**config.mk**
```make
export PLATFORM = asap7
export DESIGN_NAME = ctrl_pipe_flat
export DESIGN_NICKNAME = d
export VERILOG_FILES = /design/src/rtl/ctrl_pipe_if.sv /design/src/rtl/ctrl_pipe.sv /design/src/flat_wrapper.sv
export SDC_FILE = /design/constraint.sdc
export NUM_CORES = 1
export LEC_CHECK = 0
export ABC_AREA = 1
export BUFFER_PORTS_ARGS = -buffer_cell BUFx2_ASAP7_75t_R
export CORE_MARGIN = 1
export CORE_UTILIZATION = 45
export CORNER = BC
export CTS_CLUSTER_SIZE = 16
export DETAILED_ROUTE_END_ITERATION = 10
export GPL_TIMING_DRIVEN = 0
export HOLD_SLACK_MARGIN = 2.0
export PLACE_DENSITY = 0.76
export RECOVER_POWER = 25
export SETUP_SLACK_MARGIN = 50.0
export SLEW_MARGIN = 30
export SYNTH_ARGS = -nofsm -noshare
export SYNTH_HDL_FRONTEND = slang
export SYNTH_SLANG_ARGS = --single-unit
```
**constraint.sdc**
```tcl
# times in ps, capacitances in fF
create_clock -name clk_i -period 270 [get_ports clk_i]
set_clock_uncertainty 15 [all_clocks]
set_input_delay 54 -clock clk_i [delete_from_list [all_inputs] [get_ports clk_i]]
set_output_delay 54 -clock clk_i [all_outputs]
set_load 5 [all_outputs]
```
**src/rtl/ctrl_pipe_if.sv**
```systemverilog
// Decoder-side bundle into the control pipeline and the EX/MEM/WB controls coming back out.
// master drives the ID-stage fields and flush; slave (the pipeline) drives stall, forwarding and stage controls.
interface ctrl_pipe_if #(
    parameter int REG_W = 5,
    parameter int CNT_W = 16
);
    logic             id_valid_i;
    logic [10:0]      id_ctrl_i;
    logic [REG_W-1:0] id_rs_i;
    logic [REG_W-1:0] id_rt_i;
    logic [REG_W-1:0] id_rd_i;
    logic             flush_i;

    logic             stall_o;
    logic             ex_alu_src_o;
    logic [2:0]       ex_alu_op_o;
    logic             ex_branch_o;
    logic [1:0]       fwd_a_o;
    logic [1:0]       fwd_b_o;
    logic             mem_mem_write_o;
    logic             mem_mem_read_o;
    logic             wb_reg_write_o;
    logic             wb_memto_reg_o;
    logic [REG_W-1:0] wb_dst_o;
    logic [CNT_W-1:0] stall_cnt_o;

    modport master (
        output id_valid_i, id_ctrl_i, id_rs_i, id_rt_i, id_rd_i, flush_i,
        input  stall_o, ex_alu_src_o, ex_alu_op_o, ex_branch_o, fwd_a_o, fwd_b_o,
               mem_mem_write_o, mem_mem_read_o, wb_reg_write_o, wb_memto_reg_o,
               wb_dst_o, stall_cnt_o
    );

    modport slave (
        input  id_valid_i, id_ctrl_i, id_rs_i, id_rt_i, id_rd_i, flush_i,
        output stall_o, ex_alu_src_o, ex_alu_op_o, ex_branch_o, fwd_a_o, fwd_b_o,
               mem_mem_write_o, mem_mem_read_o, wb_reg_write_o, wb_memto_reg_o,
               wb_dst_o, stall_cnt_o
    );
endinterface

```
**src/rtl/ctrl_pipe.sv**
```systemverilog
// ID/EX, EX/MEM, MEM/WB control pipeline: load-use stall, bubble on stall/flush, EX forwarding selects.
// EX outputs one edge after ID capture, WB two edges later; stall is combinational and holds only ID.
module ctrl_pipe #(
    parameter int REG_W = 5,
    parameter int CNT_W = 16
) (
    input  logic        clk_i,
    input  logic        rst_i,
    ctrl_pipe_if.slave  bus
);

    typedef struct packed {
        logic             valid;
        logic             alu_src;
        logic [2:0]       alu_op;
        logic             branch;
        logic             memto_reg;
        logic             reg_write;
        logic             mem_write;
        logic [REG_W-1:0] rs;
        logic [REG_W-1:0] rt;
        logic [REG_W-1:0] dst;
    } ex_t;

    typedef struct packed {
        logic             valid;
        logic             memto_reg;
        logic             reg_write;
        logic             mem_write;
        logic [REG_W-1:0] dst;
    } mem_t;

    typedef struct packed {
        logic             valid;
        logic             memto_reg;
        logic             reg_write;
        logic [REG_W-1:0] dst;
    } wb_t;

    ex_t              ex_q, ex_d;
    mem_t             mem_q;
    wb_t              wb_q;
    logic [CNT_W-1:0] stall_cnt;
    logic             hazard;
    logic             stall;

    // Jump and ExtOp are consumed upstream of this block; only RegDst..ALUOp matter here.
    logic unused_ctrl;
    assign unused_ctrl = ^bus.id_ctrl_i[4:3];

    always_comb begin
        hazard = ex_q.valid & ex_q.memto_reg & ex_q.reg_write & (ex_q.dst != '0) &
                 ((ex_q.dst == bus.id_rs_i) | (ex_q.dst == bus.id_rt_i));
        stall  = bus.id_valid_i & hazard & ~bus.flush_i;
    end

    always_comb begin
        ex_d = '0;
        if (!(stall || bus.flush_i)) begin
            ex_d.valid     = bus.id_valid_i;
            ex_d.alu_src   = bus.id_ctrl_i[9];
            ex_d.alu_op    = bus.id_ctrl_i[2:0];
            ex_d.memto_reg = bus.id_ctrl_i[8] & bus.id_valid_i;
            ex_d.reg_write = bus.id_ctrl_i[7] & bus.id_valid_i;
            ex_d.mem_write = bus.id_ctrl_i[6] & bus.id_valid_i;
            ex_d.branch    = bus.id_ctrl_i[5] & bus.id_valid_i;
            ex_d.rs        = bus.id_rs_i;
            ex_d.rt        = bus.id_rt_i;
            ex_d.dst       = bus.id_ctrl_i[10] ? bus.id_rd_i : bus.id_rt_i;
        end
    end

    always_ff @(posedge clk_i or negedge rst_i) begin
        if (!rst_i) begin
            ex_q      <= '0;
            mem_q     <= '0;
            wb_q      <= '0;
            stall_cnt <= '0;
        end else begin
            ex_q            <= ex_d;
            mem_q.valid     <= ex_q.valid;
            mem_q.memto_reg <= ex_q.memto_reg;
            mem_q.reg_write <= ex_q.reg_write;
            mem_q.mem_write <= ex_q.mem_write;
            mem_q.dst       <= ex_q.dst;
            wb_q.valid      <= mem_q.valid;
            wb_q.memto_reg  <= mem_q.memto_reg;
            wb_q.reg_write  <= mem_q.reg_write;
            wb_q.dst        <= mem_q.dst;
            if (stall && (stall_cnt != '1))
                stall_cnt <= stall_cnt + CNT_W'(1);
        end
    end

    // Youngest producer (EX/MEM) wins; register 0 is hardwired and never forwards.
    function automatic logic [1:0] fwd_sel(input logic [REG_W-1:0] src);
        if (mem_q.valid && mem_q.reg_write && (mem_q.dst != '0) && (mem_q.dst == src))
            return 2'b10;
        else if (wb_q.valid && wb_q.reg_write && (wb_q.dst != '0) && (wb_q.dst == src))
            return 2'b01;
        else
            return 2'b00;
    endfunction

    assign bus.stall_o         = stall;
    assign bus.ex_alu_src_o    = ex_q.alu_src;
    assign bus.ex_alu_op_o     = ex_q.alu_op;
    assign bus.ex_branch_o     = ex_q.branch;
    assign bus.fwd_a_o         = fwd_sel(ex_q.rs);
    assign bus.fwd_b_o         = fwd_sel(ex_q.rt);
    assign bus.mem_mem_write_o = mem_q.mem_write;
    assign bus.mem_mem_read_o  = mem_q.memto_reg;
    assign bus.wb_reg_write_o  = wb_q.reg_write;
    assign bus.wb_memto_reg_o  = wb_q.memto_reg;
    assign bus.wb_dst_o        = wb_q.dst;
    assign bus.stall_cnt_o     = stall_cnt;

endmodule
```
**src/flat_wrapper.sv**
```systemverilog
// flat-port wrapper written by rule: the top's interface ports become plain ports
module ctrl_pipe_flat 
#(
    parameter int REG_W = 5,
    parameter int CNT_W = 16
)
  (clk_i, rst_i, bus_id_valid_i, bus_id_ctrl_i, bus_id_rs_i, bus_id_rt_i, bus_id_rd_i, bus_flush_i, bus_stall_o, bus_ex_alu_src_o, bus_ex_alu_op_o, bus_ex_branch_o, bus_fwd_a_o, bus_fwd_b_o, bus_mem_mem_write_o, bus_mem_mem_read_o, bus_wb_reg_write_o, bus_wb_memto_reg_o, bus_wb_dst_o, bus_stall_cnt_o);
  ctrl_pipe_if #(.REG_W(REG_W), .CNT_W(CNT_W)) bus_i ();
  input  logic clk_i;
  input  logic rst_i;
  input wire logic [$bits(bus_i.id_valid_i)-1:0] bus_id_valid_i;
  input wire logic [$bits(bus_i.id_ctrl_i)-1:0] bus_id_ctrl_i;
  input wire logic [$bits(bus_i.id_rs_i)-1:0] bus_id_rs_i;
  input wire logic [$bits(bus_i.id_rt_i)-1:0] bus_id_rt_i;
  input wire logic [$bits(bus_i.id_rd_i)-1:0] bus_id_rd_i;
  input wire logic [$bits(bus_i.flush_i)-1:0] bus_flush_i;
  output wire logic [$bits(bus_i.stall_o)-1:0] bus_stall_o;
  output wire logic [$bits(bus_i.ex_alu_src_o)-1:0] bus_ex_alu_src_o;
  output wire logic [$bits(bus_i.ex_alu_op_o)-1:0] bus_ex_alu_op_o;
  output wire logic [$bits(bus_i.ex_branch_o)-1:0] bus_ex_branch_o;
  output wire logic [$bits(bus_i.fwd_a_o)-1:0] bus_fwd_a_o;
  output wire logic [$bits(bus_i.fwd_b_o)-1:0] bus_fwd_b_o;
  output wire logic [$bits(bus_i.mem_mem_write_o)-1:0] bus_mem_mem_write_o;
  output wire logic [$bits(bus_i.mem_mem_read_o)-1:0] bus_mem_mem_read_o;
  output wire logic [$bits(bus_i.wb_reg_write_o)-1:0] bus_wb_reg_write_o;
  output wire logic [$bits(bus_i.wb_memto_reg_o)-1:0] bus_wb_memto_reg_o;
  output wire logic [$bits(bus_i.wb_dst_o)-1:0] bus_wb_dst_o;
  output wire logic [$bits(bus_i.stall_cnt_o)-1:0] bus_stall_cnt_o;
  assign bus_i.id_valid_i = bus_id_valid_i;
  assign bus_i.id_ctrl_i = bus_id_ctrl_i;
  assign bus_i.id_rs_i = bus_id_rs_i;
  assign bus_i.id_rt_i = bus_id_rt_i;
  assign bus_i.id_rd_i = bus_id_rd_i;
  assign bus_i.flush_i = bus_flush_i;
  assign bus_stall_o = bus_i.stall_o;
  assign bus_ex_alu_src_o = bus_i.ex_alu_src_o;
  assign bus_ex_alu_op_o = bus_i.ex_alu_op_o;
  assign bus_ex_branch_o = bus_i.ex_branch_o;
  assign bus_fwd_a_o = bus_i.fwd_a_o;
  assign bus_fwd_b_o = bus_i.fwd_b_o;
  assign bus_mem_mem_write_o = bus_i.mem_mem_write_o;
  assign bus_mem_mem_read_o = bus_i.mem_mem_read_o;
  assign bus_wb_reg_write_o = bus_i.wb_reg_write_o;
  assign bus_wb_memto_reg_o = bus_i.wb_memto_reg_o;
  assign bus_wb_dst_o = bus_i.wb_dst_o;
  assign bus_stall_cnt_o = bus_i.stall_cnt_o;
  ctrl_pipe #(.REG_W(REG_W), .CNT_W(CNT_W)) u_core (.clk_i(clk_i), .rst_i(rst_i), .bus(bus_i));
endmodule
```
==> results by group, run 1 <==
Timing
  • Final Max Slew Viols: 0
  • Worst-margin pin slew: 199.0 ps
  • Achievable clock frequency: 3655 MHz
  • Final worst path period share: 101.3%
  • Setup ws final: -3.578 ps
  • Crit path time final: 273.6 ps
  • RSZ-0062 raised after global routing: true
  • Final setup viols: 2
  • Final hold vios: 0
  • Setup_tns: -7.080 ps
  • Max-Slew Margin vs Limit: 37.81%
  • Final Hold Slack: 5.541 ps

Setup path
  • Crit path top cell by count: BUFx6f
  • Slowest stage delay, CP: 47 ps
  • Kind of critical path: reg -> out
  • Critical Path Source Type: register
  • CP Cell Sequence: BUFx3, AND2x2, AND3x1, NOR2x1, INVx1, AOI21x1, BUFx6f, BUFx6f
  • Crit-path slowest cell: DFFASRHQNx1
  • Top delay family on crit path: buffers and inverters
  • Worst-path fanout max: 3
  • Worst path bufs/invs: 4
  • WP data required: 201 ps
  • Worst Setup End Kind: output port
  • CP Data Arrival Time: 205 ps
  • Reg2reg setup slack: 35 ps

Final layout
  • Ant. Diodes: 0
  • Area growth syn-to-layout: 34.56%
  • Fillers: 482
  • Reg area: 21.61 µm²
  • Share of layout cells above drive strength 1: 46.37%
  • Multi-input logic area: 23.39 µm²
  • Non-Filler Instances: 570
  • Nets: 521
  • Finished Cell Area: 64.37 µm²

Clock tree
  • Clock transition at the registers of the reported paths: 23 ps
  • CTS tree: built
  • Root Driver: BUFx2
  • Longest Clk Path Bufs: 2
  • CTS Sinks: 57
  • Worst-Skew Late Latency: 46 ps
  • Htree depth: 3
  • TritonCTS Buffers: 9

Logic synthesis
  • Count of different cell masters after synthesis: 29
  • Async S/R FF share, synth: 100.0%
  • Synth Warn #: 1
  • Syn Inst Count: 315
  • Post-synthesis instance area: 47.84 µm²
  • Most frequent cell after synthesis: DFFASRHQNx1
  • Top cells by count, synth: 57 x DFFASRHQNx1, 50 x INVx1, 38 x NOR2x1
  • Yosys reg bits: 57
  • Predominant post-synthesis flop cell: DFFASRHQNx1
  • Synth top area share: 45.17%
  • Syn Area/Cell: 0.1519 µm²
  • Sequential fraction of the synthesis area: 45.17%
  • Leading area contributor after synthesis: DFFASRHQNx1
  • Synth area leaders: DFFASRHQNx1 45%, XOR2x2 12%, NOR2x1 6.9%

Power and ir drop
  • Power density over the cells: 9055 nW/µm²
  • Leak Pwr: 37.79 nW
  • Worst IR Drop VDD: 0.003897 V
  • Tot Pwr: 0.5829 mW

Outcome
  • Failing checks: negative setup slack
  • Run status: finished, violations left

Detailed routing
  • Residual DRC: 0
  • First-pass iteration count of the detailed router: 2
  • DR WL M3: 465 µm
  • Final ANT Viol Nets: 0
  • DR WL M4: 78 µm
  • Via Count: 3112
  • Routed len/inst: 1.547 µm
  • M2 Wirelength: 304 µm
  • Vias per inst: 5.460
  • Iteration-0 DRC Markers: 69
  • Final wirelength: 882 µm

Floorplanning
  • Die width: 12.31 µm
  • I/O Pins: 65
  • DIE AREA: 151.5 µm²
  • Row Count: 37
  • Total core area: 102.5 µm²
  • Initial Util: 46.67%
  • Die H: 12.31 µm

GRT
  • First-pass GRT wire length: 1391 µm
  • Largest net degree at the start of global routing: 58
  • Total grt overflow: 0
  • GRT Total Usage: 7.286%
  • Vias in the first global route: 3049

Placement
  • Placed instance count: 507
  • RePlAce Congestion: 0.5171
  • DPL Wire Length: 626.7 µm
  • I/O Buffers: 62
  • Post-DP Area: 57.34 µm²

Hold path
  • Hold crit path type: in -> reg

Flow run
  • Max Cap Violations: 0
==> report_power, final <==
part | total, mW | internal [mW] | switching [mW]
logic | 0.133 | 0.0724 | 0.0603
clock network | 0.224 | 0.0984 | 0.126
registers | 0.226 | 0.216 | 0.0102
total | 0.583 | 0.386 | 0.197
==> worst register-to-register path, stage by stage, from the launching register on <==
cell         delay [ps]
DFFASRHQNx1          47
BUFx3                18
AND2x2               15
AND3x1               18
NOR2x1               11
INVx1                 9
AOI21x1              11
BUFx3                17
BUFx6f               13
NOR2x2               14
BUFx6f               19
AND2x4               15
==> flip-flops by register name (all words and copies together) (netlist names), 3 cells and up <==
name,count
u_core.bus.ex_alu_op_o,3
u_core.bus.stall_cnt_o,16
u_core.mem_q,7
u_core.ex_q,19
u_core.bus.wb_dst_o,5
==> cell type report <==
class | instances | area share (%)
plain buffers | 16 | 2.492
flip-flops and latches | 57 | 33.57
multi-input cells | 187 | 36.33
tie cells | 57 | 3.873
well taps | 74 | 3.352
repair buffers | 109 | 14.34
clock buffers | 12 | 1.767
inverters | 54 | 3.805
clock inverters | 4 | 0.4757
==> kinds of logic (layout without fill, tap and decap cells) <==
logic type / count (synthesis) / count (layout) / synth area share (%)
AND/OR/NAND/NOR: 115 / 115 / 25.72
buffers and inverters: 70 / 195 / 7.924
flip-flops: 57 / 57 / 45.17
XOR/XNOR: 42 / 42 / 14.08
AO/OA/AOI/OAI: 30 / 30 / 7.010
other: 1 / 57 / 0.09144
==> per-layer routing <==
metal,up-vias,share of wire [%],global-route usage (%)
M5,0,3.9,2.584
M7,-,0,0
M4,37,8.8,3.084
M3,157,53,15.33
M1,1242,-,-
M6,0,0,0
M2,1676,34,14.63
==> what timing repair did <==
action                     4_1_cts  5_1_grt
pin swaps                       13       27
gates cloned                     0        3
hold buffers                     6        7
hold endpoints to repair         6        7
setup buffers                   15       16
setup endpoints to repair       40       43
resized for setup               16       34
==> metrics by stage <==
step                worst slack [ps]  util, %
detailed placement            -13.67    55.95
CTS                           -6.366    59.46
global route                  -12.52    62.80
finish                        -3.578    62.80
global placement              -13.53    55.95
floorplan                      31.10        -
==> placed cells by master, fill, tap and decap left out, types with 11 or more instances in the layout <==
cell         netlist  routed
BUFx3              3      35
NOR3x1            11      11
DFFASRHQNx1       57      57
BUFx2             10      83
TIEHIx1            1      57
BUFx6f             1      16
XOR2x2            36      36
NOR2x1            38      35
INVx1             50      48
AOI21x1           13      13
AND2x4            10      19
==> final timing paths <==
| check | startpoint | to | depth (start not counted) |
|---|---|---|---|
| setup reg to reg | u_core.ex_q[0] | u_core.ex_q[1] | 11 |
| max in group asynchronous | rst_i | u_core.bus.ex_alu_op_o[0] | 1 |
| min in group asynchronous | rst_i | u_core.ex_q[3] | 1 |
| hold / removal | bus_id_rt_i[2] | u_core.ex_q[7] | 2 |
| setup / recovery | u_core.ex_q[0] | bus_stall_o | 8 |
| hold reg to reg | u_core.ex_q[15] | u_core.bus.mem_mem_write_o | 1 |
No activity file was read; power rests on OpenSTA's default activity.
==> run 2: changes to the inputs <==
--- a/config.mk
+++ b/config.mk
@@ -7,6 +7,8 @@
 export LEC_CHECK = 0
 export ABC_AREA = 1
 export BUFFER_PORTS_ARGS = -buffer_cell BUFx2_ASAP7_75t_R
+export CELL_PAD_IN_SITES_DETAIL_PLACEMENT = 1
+export CELL_PAD_IN_SITES_GLOBAL_PLACEMENT = 1
 export CORE_MARGIN = 1
 export CORE_UTILIZATION = 45
 export CORNER = BC
@@ -14,7 +16,7 @@
 export DETAILED_ROUTE_END_ITERATION = 10
 export GPL_TIMING_DRIVEN = 0
 export HOLD_SLACK_MARGIN = 2.0
-export PLACE_DENSITY = 0.76
+export PLACE_DENSITY = 0.89
 export RECOVER_POWER = 25
 export SETUP_SLACK_MARGIN = 50.0
 export SLEW_MARGIN = 30
==> results by group, run 2 (same netlist as run 1, synthesis figures left out) <==
GRT
  • Total grt overflow: 0 (unchanged)
  • First-pass GRT wire length: 1464 µm (was 1391 µm)
  • GRT Total Usage: 7.781% (was 7.286%)
  • Vias in the first global route: 3152 (was 3049)
  • Largest net degree at the start of global routing: 58 (unchanged)

Power and ir drop
  • Sw frac: 34.52% (was 33.72%)
  • Worst IR Drop VDD: 0.003499 V (was 0.003897 V)
  • Switching pwr: 0.2074 mW (was 0.1965 mW)
  • Power density over the cells: 9167 nW/µm² (was 9055 nW/µm²)
  • Comb power frac: 22.5% (was 22.8%)
  • Tot Pwr: 0.6007 mW (was 0.5829 mW)
  • P_int: 0.3933 mW (was 0.3863 mW)
  • Sequential group share of total power: 37.6% (was 38.7%)
  • Leak Pwr: 39.23 nW (was 37.79 nW)
  • Clock Power Share: 39.9% (was 38.5%)

Floorplanning
  • Row Count: 37 (unchanged)
  • Die H: 12.31 µm (unchanged)
  • Total core area: 102.5 µm² (unchanged)
  • DIE AREA: 151.5 µm² (unchanged)
  • Die width: 12.31 µm (unchanged)
  • Initial Util: 46.67% (unchanged)
  • I/O Pins: 65 (unchanged)

Final layout
  • Commonest non-fill, non-tap cells in the layout: 80 x BUFx2, 57 x DFFASRHQNx1, 57 x TIEHIx1, 47 x INVx1, 43 x BUFx3 (was 83 x BUFx2, 57 x DFFASRHQNx1, 57 x TIEHIx1, 48 x INVx1, 36 x XOR2x2)
  • Top reg by flops: u_core.ex_q (unchanged)
  • Most common cell after layout, fill and taps aside: BUFx2 (unchanged)
  • Nets: 528 (was 521)
  • Ant. Diodes: 0 (unchanged)
  • Share of layout cells above drive strength 1: 47.91% (was 46.37%)
  • Finished Cell Area: 65.54 µm² (was 64.37 µm²)
  • Area growth syn-to-layout: 37.00% (was 34.56%)
  • Fillers: 757 (was 482)
  • Max reg flops: 19 (unchanged)

Detailed routing
  • Max layer used: M5 (unchanged)
  • Final wirelength: 1118 µm (was 882 µm)
  • Routed len/inst: 1.938 µm (was 1.547 µm)
  • Vias per inst: 5.690 (was 5.460)
  • First-pass iteration count of the detailed router: 2 (unchanged)
  • DR WL M3: 609 µm (was 465 µm)
  • M2 Wirelength: 389 µm (was 304 µm)
  • Iteration-0 DRC Markers: 109 (was 69)
  • Final ANT Viol Nets: 0 (unchanged)
  • Via Count: 3283 (was 3112)
  • Residual DRC: 0 (unchanged)
  • DR WL M4: 67 µm (was 78 µm)

Timing
  • Max-Slew Margin vs Limit: 37.34% (was 37.81%)
  • Crit path time final: 283.8 ps (was 273.6 ps)
  • Final setup viols: 3 (was 2)
  • Achievable clock frequency: 3523 MHz (was 3655 MHz)
  • Setup_tns: -20.25 ps (was -7.080 ps)
  • RSZ-0062 raised after global routing: true (unchanged)
  • Setup ws final: -13.85 ps (was -3.578 ps)
  • Final Max Slew Viols: 0 (unchanged)
  • Worst-margin pin slew: 200.5 ps (was 199.0 ps)
  • Final worst path period share: 105.1% (was 101.3%)
  • Final hold vios: 0 (unchanged)

Placement
  • DPL Wire Length: 671 µm (was 626.7 µm)
  • I/O Buffers: 62 (unchanged)
  • RePlAce Congestion: 0.5040 (was 0.5171)
  • Post-DP Area: 57.34 µm² (unchanged)
  • Pre-CTS setup slack: -15.25 ps (was -13.67 ps)

Setup path
  • Critical Path Source Type: register (unchanged)
  • Kind of critical path: reg -> out (unchanged)
  • WP data required: 201 ps (about the same)
  • Crit-path slowest cell: DFFASRHQNx1 (unchanged)
  • Crit path top cell by count: BUFx6f (unchanged)
  • CP Data Arrival Time: 215 ps (was 205 ps)
  • CP Cell Sequence: BUFx3, XOR2x2, NAND3x1, NOR2x1, INVx1, AOI21x1, BUFx6f, BUFx6f (was BUFx3, AND2x2, AND3x1, NOR2x1, INVx1, AOI21x1, BUFx6f, BUFx6f)
  • CP startpoint: u_core.ex_q[1] (was u_core.ex_q[0])
  • Critical R2R Launch: u_core.ex_q[1] (was u_core.ex_q[0])
  • Slowest stage delay, CP: 43 ps (was 47 ps)
  • Worst Setup End Kind: output port (unchanged)
  • Worst-path fanout max: 6 (was 3)

Outcome
  • Run status: finished, violations left (unchanged)
  • Failing checks: negative setup slack (unchanged)

Clock tree
  • CTS Sinks: 57 (unchanged)
  • Longest Clk Path Bufs: 2 (unchanged)
  • Root Driver: BUFx2 (unchanged)
  • TritonCTS Buffers: 9 (unchanged)
  • Clock transition at the registers of the reported paths: 23 ps (about the same)
  • CTS tree: built (unchanged)
  • Htree depth: 3 (unchanged)
  • Worst-Skew Late Latency: 47 ps (was 46 ps)

Hold path
  • HP Start: bus_id_rt_i[2] (unchanged)
  • Hold crit path type: in -> reg (unchanged)

Flow run
  • Max Cap Violations: 0 (unchanged)
[run 2: changes by cell type in the layout (fill, tap and decap cells not counted), moves of 2 or more]
cell	previous run	this run
NOR3x1	11	7
BUFx2	83	80
BUFx3	35	43
BUFx4f	1	3
NOR3x2	1	5
[run 2: power groups by stage]
stage	clock network [mW]	registers [mW]	logic, mW
floorplan	0	0.232	0.0869
global placement	0	0.233	0.114
detailed placement	0	0.233	0.115
CTS	0.236	0.226	0.121
global route	0.254	0.227	0.140
finish	0.240	0.226	0.135
[run 2: final cells by class]
cell class,instances,area [µm²],area share [%]
buffer,16,1.706,2.603
clock buffer,11,1.123,1.713
clock inverter,5,0.4228,0.6452
inverter,54,2.464,3.760
multi-input combinational,187,23.79,36.31
sequential,57,21.61,32.97
tap,74,2.158,3.293
tie,57,2.493,3.804
timing repair buffer,116,9.769,14.91
[run 2: worst max-delay path, delay by kind of cell, from the launching register on]
family / cells / cell delay (ps)
compound gates: 1 / 12
buf+inv: 4 / 62
simple gates: 2 / 27
xor+xnor: 1 / 21
flops: 1 / 43
[run 2: routing by layer]
metal / vias up / track usage [%]
M4: 42 / 2.393
M2: 1842 / 14.48
M1: 1253 / -
M6: 0 / 0
M3: 146 / 17.57
M7: - / 0
M5: 0 / 3.353
[run 2: stage by stage]
step	hold slack (ps)	utilization (%)	instances
floorplan	15.83	-	371
global placement	16.39	55.95	507
detailed placement	16.62	55.95	507
CTS	2.066	59.27	541
global route	3.256	63.94	577
finish	7.027	63.94	577
[run 2: worst paths after layout]
| kind | to | slack, ps | cells past startpoint |
|---|---|---|---|
| worst max-delay path | bus_stall_o | -14 | 8 |
| worst min-delay path | u_core.ex_q[7] | 7 | 2 |
| worst max register to register | u_core.ex_q[7] | 25 | 11 |
| worst min register to register | u_core.bus.mem_mem_write_o | 16 | 1 |
| max in group asynchronous | u_core.bus.ex_branch_o | 170 | 1 |
| min in group asynchronous | u_core.bus.stall_cnt_o[11] | 26 | 1 |
[run 2: what timing repair did]
action,in CTS,in global routing
pin swaps,12,28
endpoints found under the setup margin,41,53
hold buffers,4,9
gates cloned,0,5
setup buffers,14,22
hold endpoints to repair,4,9
gates resized for setup,14,46
==> run 3: changes to the inputs <==
--- a/config.mk
+++ b/config.mk
@@ -7,7 +7,7 @@
 export LEC_CHECK = 0
 export ABC_AREA = 1
 export BUFFER_PORTS_ARGS = -buffer_cell BUFx2_ASAP7_75t_R
-export CELL_PAD_IN_SITES_DETAIL_PLACEMENT = 1
+export CELL_PAD_IN_SITES_DETAIL_PLACEMENT = 0
 export CELL_PAD_IN_SITES_GLOBAL_PLACEMENT = 1
 export CORE_MARGIN = 1
 export CORE_UTILIZATION = 45
==> results by group, run 3 (same netlist as run 1, synthesis figures left out) <==
Clock tree
  • Htree depth: 3 (unchanged)
  • CTS Sinks: 57 (unchanged)
  • Worst-Skew Late Latency: 46 ps (was 47 ps)
  • Root Driver: BUFx2 (unchanged)
  • Clock transition at the registers of the reported paths: 21 ps (was 23 ps)
  • CTS tree: built (unchanged)
  • TritonCTS Buffers: 9 (unchanged)
  • Longest Clk Path Bufs: 2 (unchanged)

Power and ir drop
  • Worst IR Drop VDD: 0.004011 V (was 0.003499 V)
  • Power density over the cells: 9187 nW/µm² (was 9167 nW/µm²)
  • Sequential group share of total power: 38.6% (was 37.6%)
  • Leak Pwr: 36.83 nW (was 39.23 nW)
  • P_int: 0.3851 mW (was 0.3933 mW)
  • Comb power frac: 22.4% (was 22.5%)
  • Switching pwr: 0.2005 mW (was 0.2074 mW)
  • Clock Power Share: 39.0% (was 39.9%)
  • Tot Pwr: 0.5856 mW (was 0.6007 mW)
  • Sw frac: 34.23% (was 34.52%)

Hold path
  • Hold path cells: 2 (unchanged)
  • Worst Hold Path EP: u_core.ex_q[7] (unchanged)
  • HP Start: bus_id_rt_i[2] (unchanged)
  • Hold crit path type: in -> reg (unchanged)

Outcome
  • Run status: finished, violations left (unchanged)
  • Failing checks: negative setup slack (unchanged)

Floorplanning
  • Die width: 12.31 µm (unchanged)
  • I/O Pins: 65 (unchanged)
  • DIE AREA: 151.5 µm² (unchanged)
  • Total core area: 102.5 µm² (unchanged)
  • Initial Util: 46.67% (unchanged)
  • Die H: 12.31 µm (unchanged)
  • Row Count: 37 (unchanged)

Timing
  • Final worst path period share: 101.4% (was 105.1%)
  • Max-Slew Margin vs Limit: 36.62% (was 37.34%)
  • RSZ-0062 raised after global routing: true (unchanged)
  • Final hold vios: 0 (unchanged)
  • Achievable clock frequency: 3653 MHz (was 3523 MHz)
  • Setup ws final: -3.751 ps (was -13.85 ps)
  • Final setup viols: 2 (was 3)
  • Crit path time final: 273.8 ps (was 283.8 ps)
  • Final Hold Slack: 7.070 ps (was 7.027 ps)
  • Worst-margin pin slew: 202.8 ps (was 200.5 ps)
  • Final Max Slew Viols: 0 (unchanged)

GRT
  • Total grt overflow: 0 (unchanged)
  • Vias in the first global route: 3021 (was 3152)
  • GRT Total Usage: 6.794% (was 7.781%)
  • First-pass GRT wire length: 1304 µm (was 1464 µm)
  • Largest net degree at the start of global routing: 58 (unchanged)

Detailed routing
  • Via Count: 3038 (was 3283)
  • M2 Wirelength: 297 µm (was 389 µm)
  • Routed len/inst: 1.446 µm (was 1.938 µm)
  • Final ANT Viol Nets: 0 (unchanged)
  • DR WL M3: 418 µm (was 609 µm)
  • DR WL M4: 60 µm (was 67 µm)
  • First-pass iteration count of the detailed router: 2 (unchanged)
  • Final wirelength: 814 µm (was 1118 µm)
  • Residual DRC: 0 (unchanged)
  • Vias per inst: 5.396 (was 5.690)
  • Iteration-0 DRC Markers: 83 (was 109)

Final layout
  • Commonest non-fill, non-tap cells in the layout: 80 x BUFx2, 57 x DFFASRHQNx1, 57 x TIEHIx1, 47 x INVx1 (was 80 x BUFx2, 57 x DFFASRHQNx1, 57 x TIEHIx1, 47 x INVx1, 43 x BUFx3)
  • Top reg by flops: u_core.ex_q (unchanged)
  • Most common cell after layout, fill and taps aside: BUFx2 (unchanged)
  • Area growth syn-to-layout: 33.25% (was 37.00%)
  • Ant. Diodes: 0 (unchanged)
  • Nets: 514 (was 528)
  • Utilization after layout: 62.19% (was 63.94%)
  • Max reg flops: 19 (unchanged)
  • Share of layout cells above drive strength 1: 45.40% (was 47.91%)

Placement
  • DPL Wire Length: 598.6 µm (was 671 µm)
  • RePlAce Congestion: 0.5040 (unchanged)
  • I/O Buffers: 62 (unchanged)

Setup path
  • Crit path top cell by count: BUFx6f (unchanged)
  • Worst Reg-to-Reg Cells: 11 (unchanged)
  • CP Cell Sequence: BUFx6f, XOR2x2, NAND3x1, NOR2x1, INVx1, AOI21x1, BUFx6f, BUFx6f (was BUFx3, XOR2x2, NAND3x1, NOR2x1, INVx1, AOI21x1, BUFx6f, BUFx6f)
  • Reg2reg setup slack: 36 ps (was 25 ps)
  • WP data required: 201 ps (about the same)
  • Slowest stage delay, CP: 45 ps (was 43 ps)
  • End of the worst register-to-register path: u_core.ex_q[1] (was u_core.ex_q[7])
  • CP Data Arrival Time: 205 ps (was 215 ps)
  • Crit-path slowest cell: DFFASRHQNx1 (unchanged)
  • Critical R2R Launch: u_core.ex_q[3] (was u_core.ex_q[1])
  • Worst-path fanout max: 6 (unchanged)
  • Critical Path Source Type: register (unchanged)
  • Kind of critical path: reg -> out (unchanged)
  • Worst Setup End Kind: output port (unchanged)

Flow run
  • Max Cap Violations: 0 (unchanged)
==> run 3: worst max-delay path by stage <==
stage | startpoint | end
final | u_core.ex_q[3] | bus_stall_o
after global routing | u_core.mem_q[2] | bus_fwd_a_o[0]
after CTS | u_core.ex_q[0] | bus_stall_o
after detailed placement | bus_id_rs_i[2] | bus_stall_o
after global placement | bus_id_rs_i[2] | bus_stall_o
after floorplan | u_core.ex_q[0] | bus_stall_o
==> run 3: power by group through the flow <==
stage	combinational [mW]	sequential (mW)	clock, mW
detailed placement	0.114	0.233	0
CTS	0.120	0.226	0.230
global route	0.137	0.227	0.243
finish	0.131	0.226	0.228
floorplan	0.0869	0.232	0
global placement	0.114	0.233	0
==> run 3: per-stage QoR <==
step | std cells | TNS (ps) | worst slack, ps | area, µm²
floorplan | 371 | 0 | 31.10 | 50.67
global route | 563 | -37.52 | -13.21 | 63.74
global placement | 507 | -13.48 | -13.48 | 57.34
detailed placement | 507 | -14.37 | -14.37 | 57.34
finish | 563 | -7.274 | -3.751 | 63.74
CTS | 542 | -11.94 | -6.003 | 60.81
==> run 3: timing repair <==
item                                   CTS  global route
gates resized for setup                 14            37
setup endpoints to repair               40            44
endpoints found under the hold margin    7             6
setup buffers                           12            13
hold buffers                             7             6
gates cloned                             0             2
pin swaps                               13            27
==> run 3: routing by layer <==
metal  part of all wire (%)  GRT usage [%]  vias to the layer above
M6                        0              0                        0
M4                      7.4          2.898                       41
M2                       36          12.97                     1655
M7                        0              0                        -
M5                      4.7          2.941                        0
M3                       51          14.44                      114
M1                        -              -                     1228
==> run 3: cell type report <==
cell class | count | area, µm²
tap | 74 | 2.158
sequential | 57 | 21.61
inverter | 54 | 2.464
clock buffer | 11 | 1.064
clock inverter | 5 | 0.4374
tie | 57 | 2.493
fill | 556 | 38.75
timing repair buffer | 102 | 8.631
buffer | 16 | 1.618
multi-input combinational | 187 | 23.27
==> run 3: worst max-delay path, delay by kind of cell (launching register included) <==
kind | cells | cell delay [ps]
AOI/OAI and AO/OA | 1 | 10
xor gates and xnor gates | 1 | 20
buffers and inverters | 4 | 56
DFF | 1 | 45
and+or+nand+nor | 2 | 27
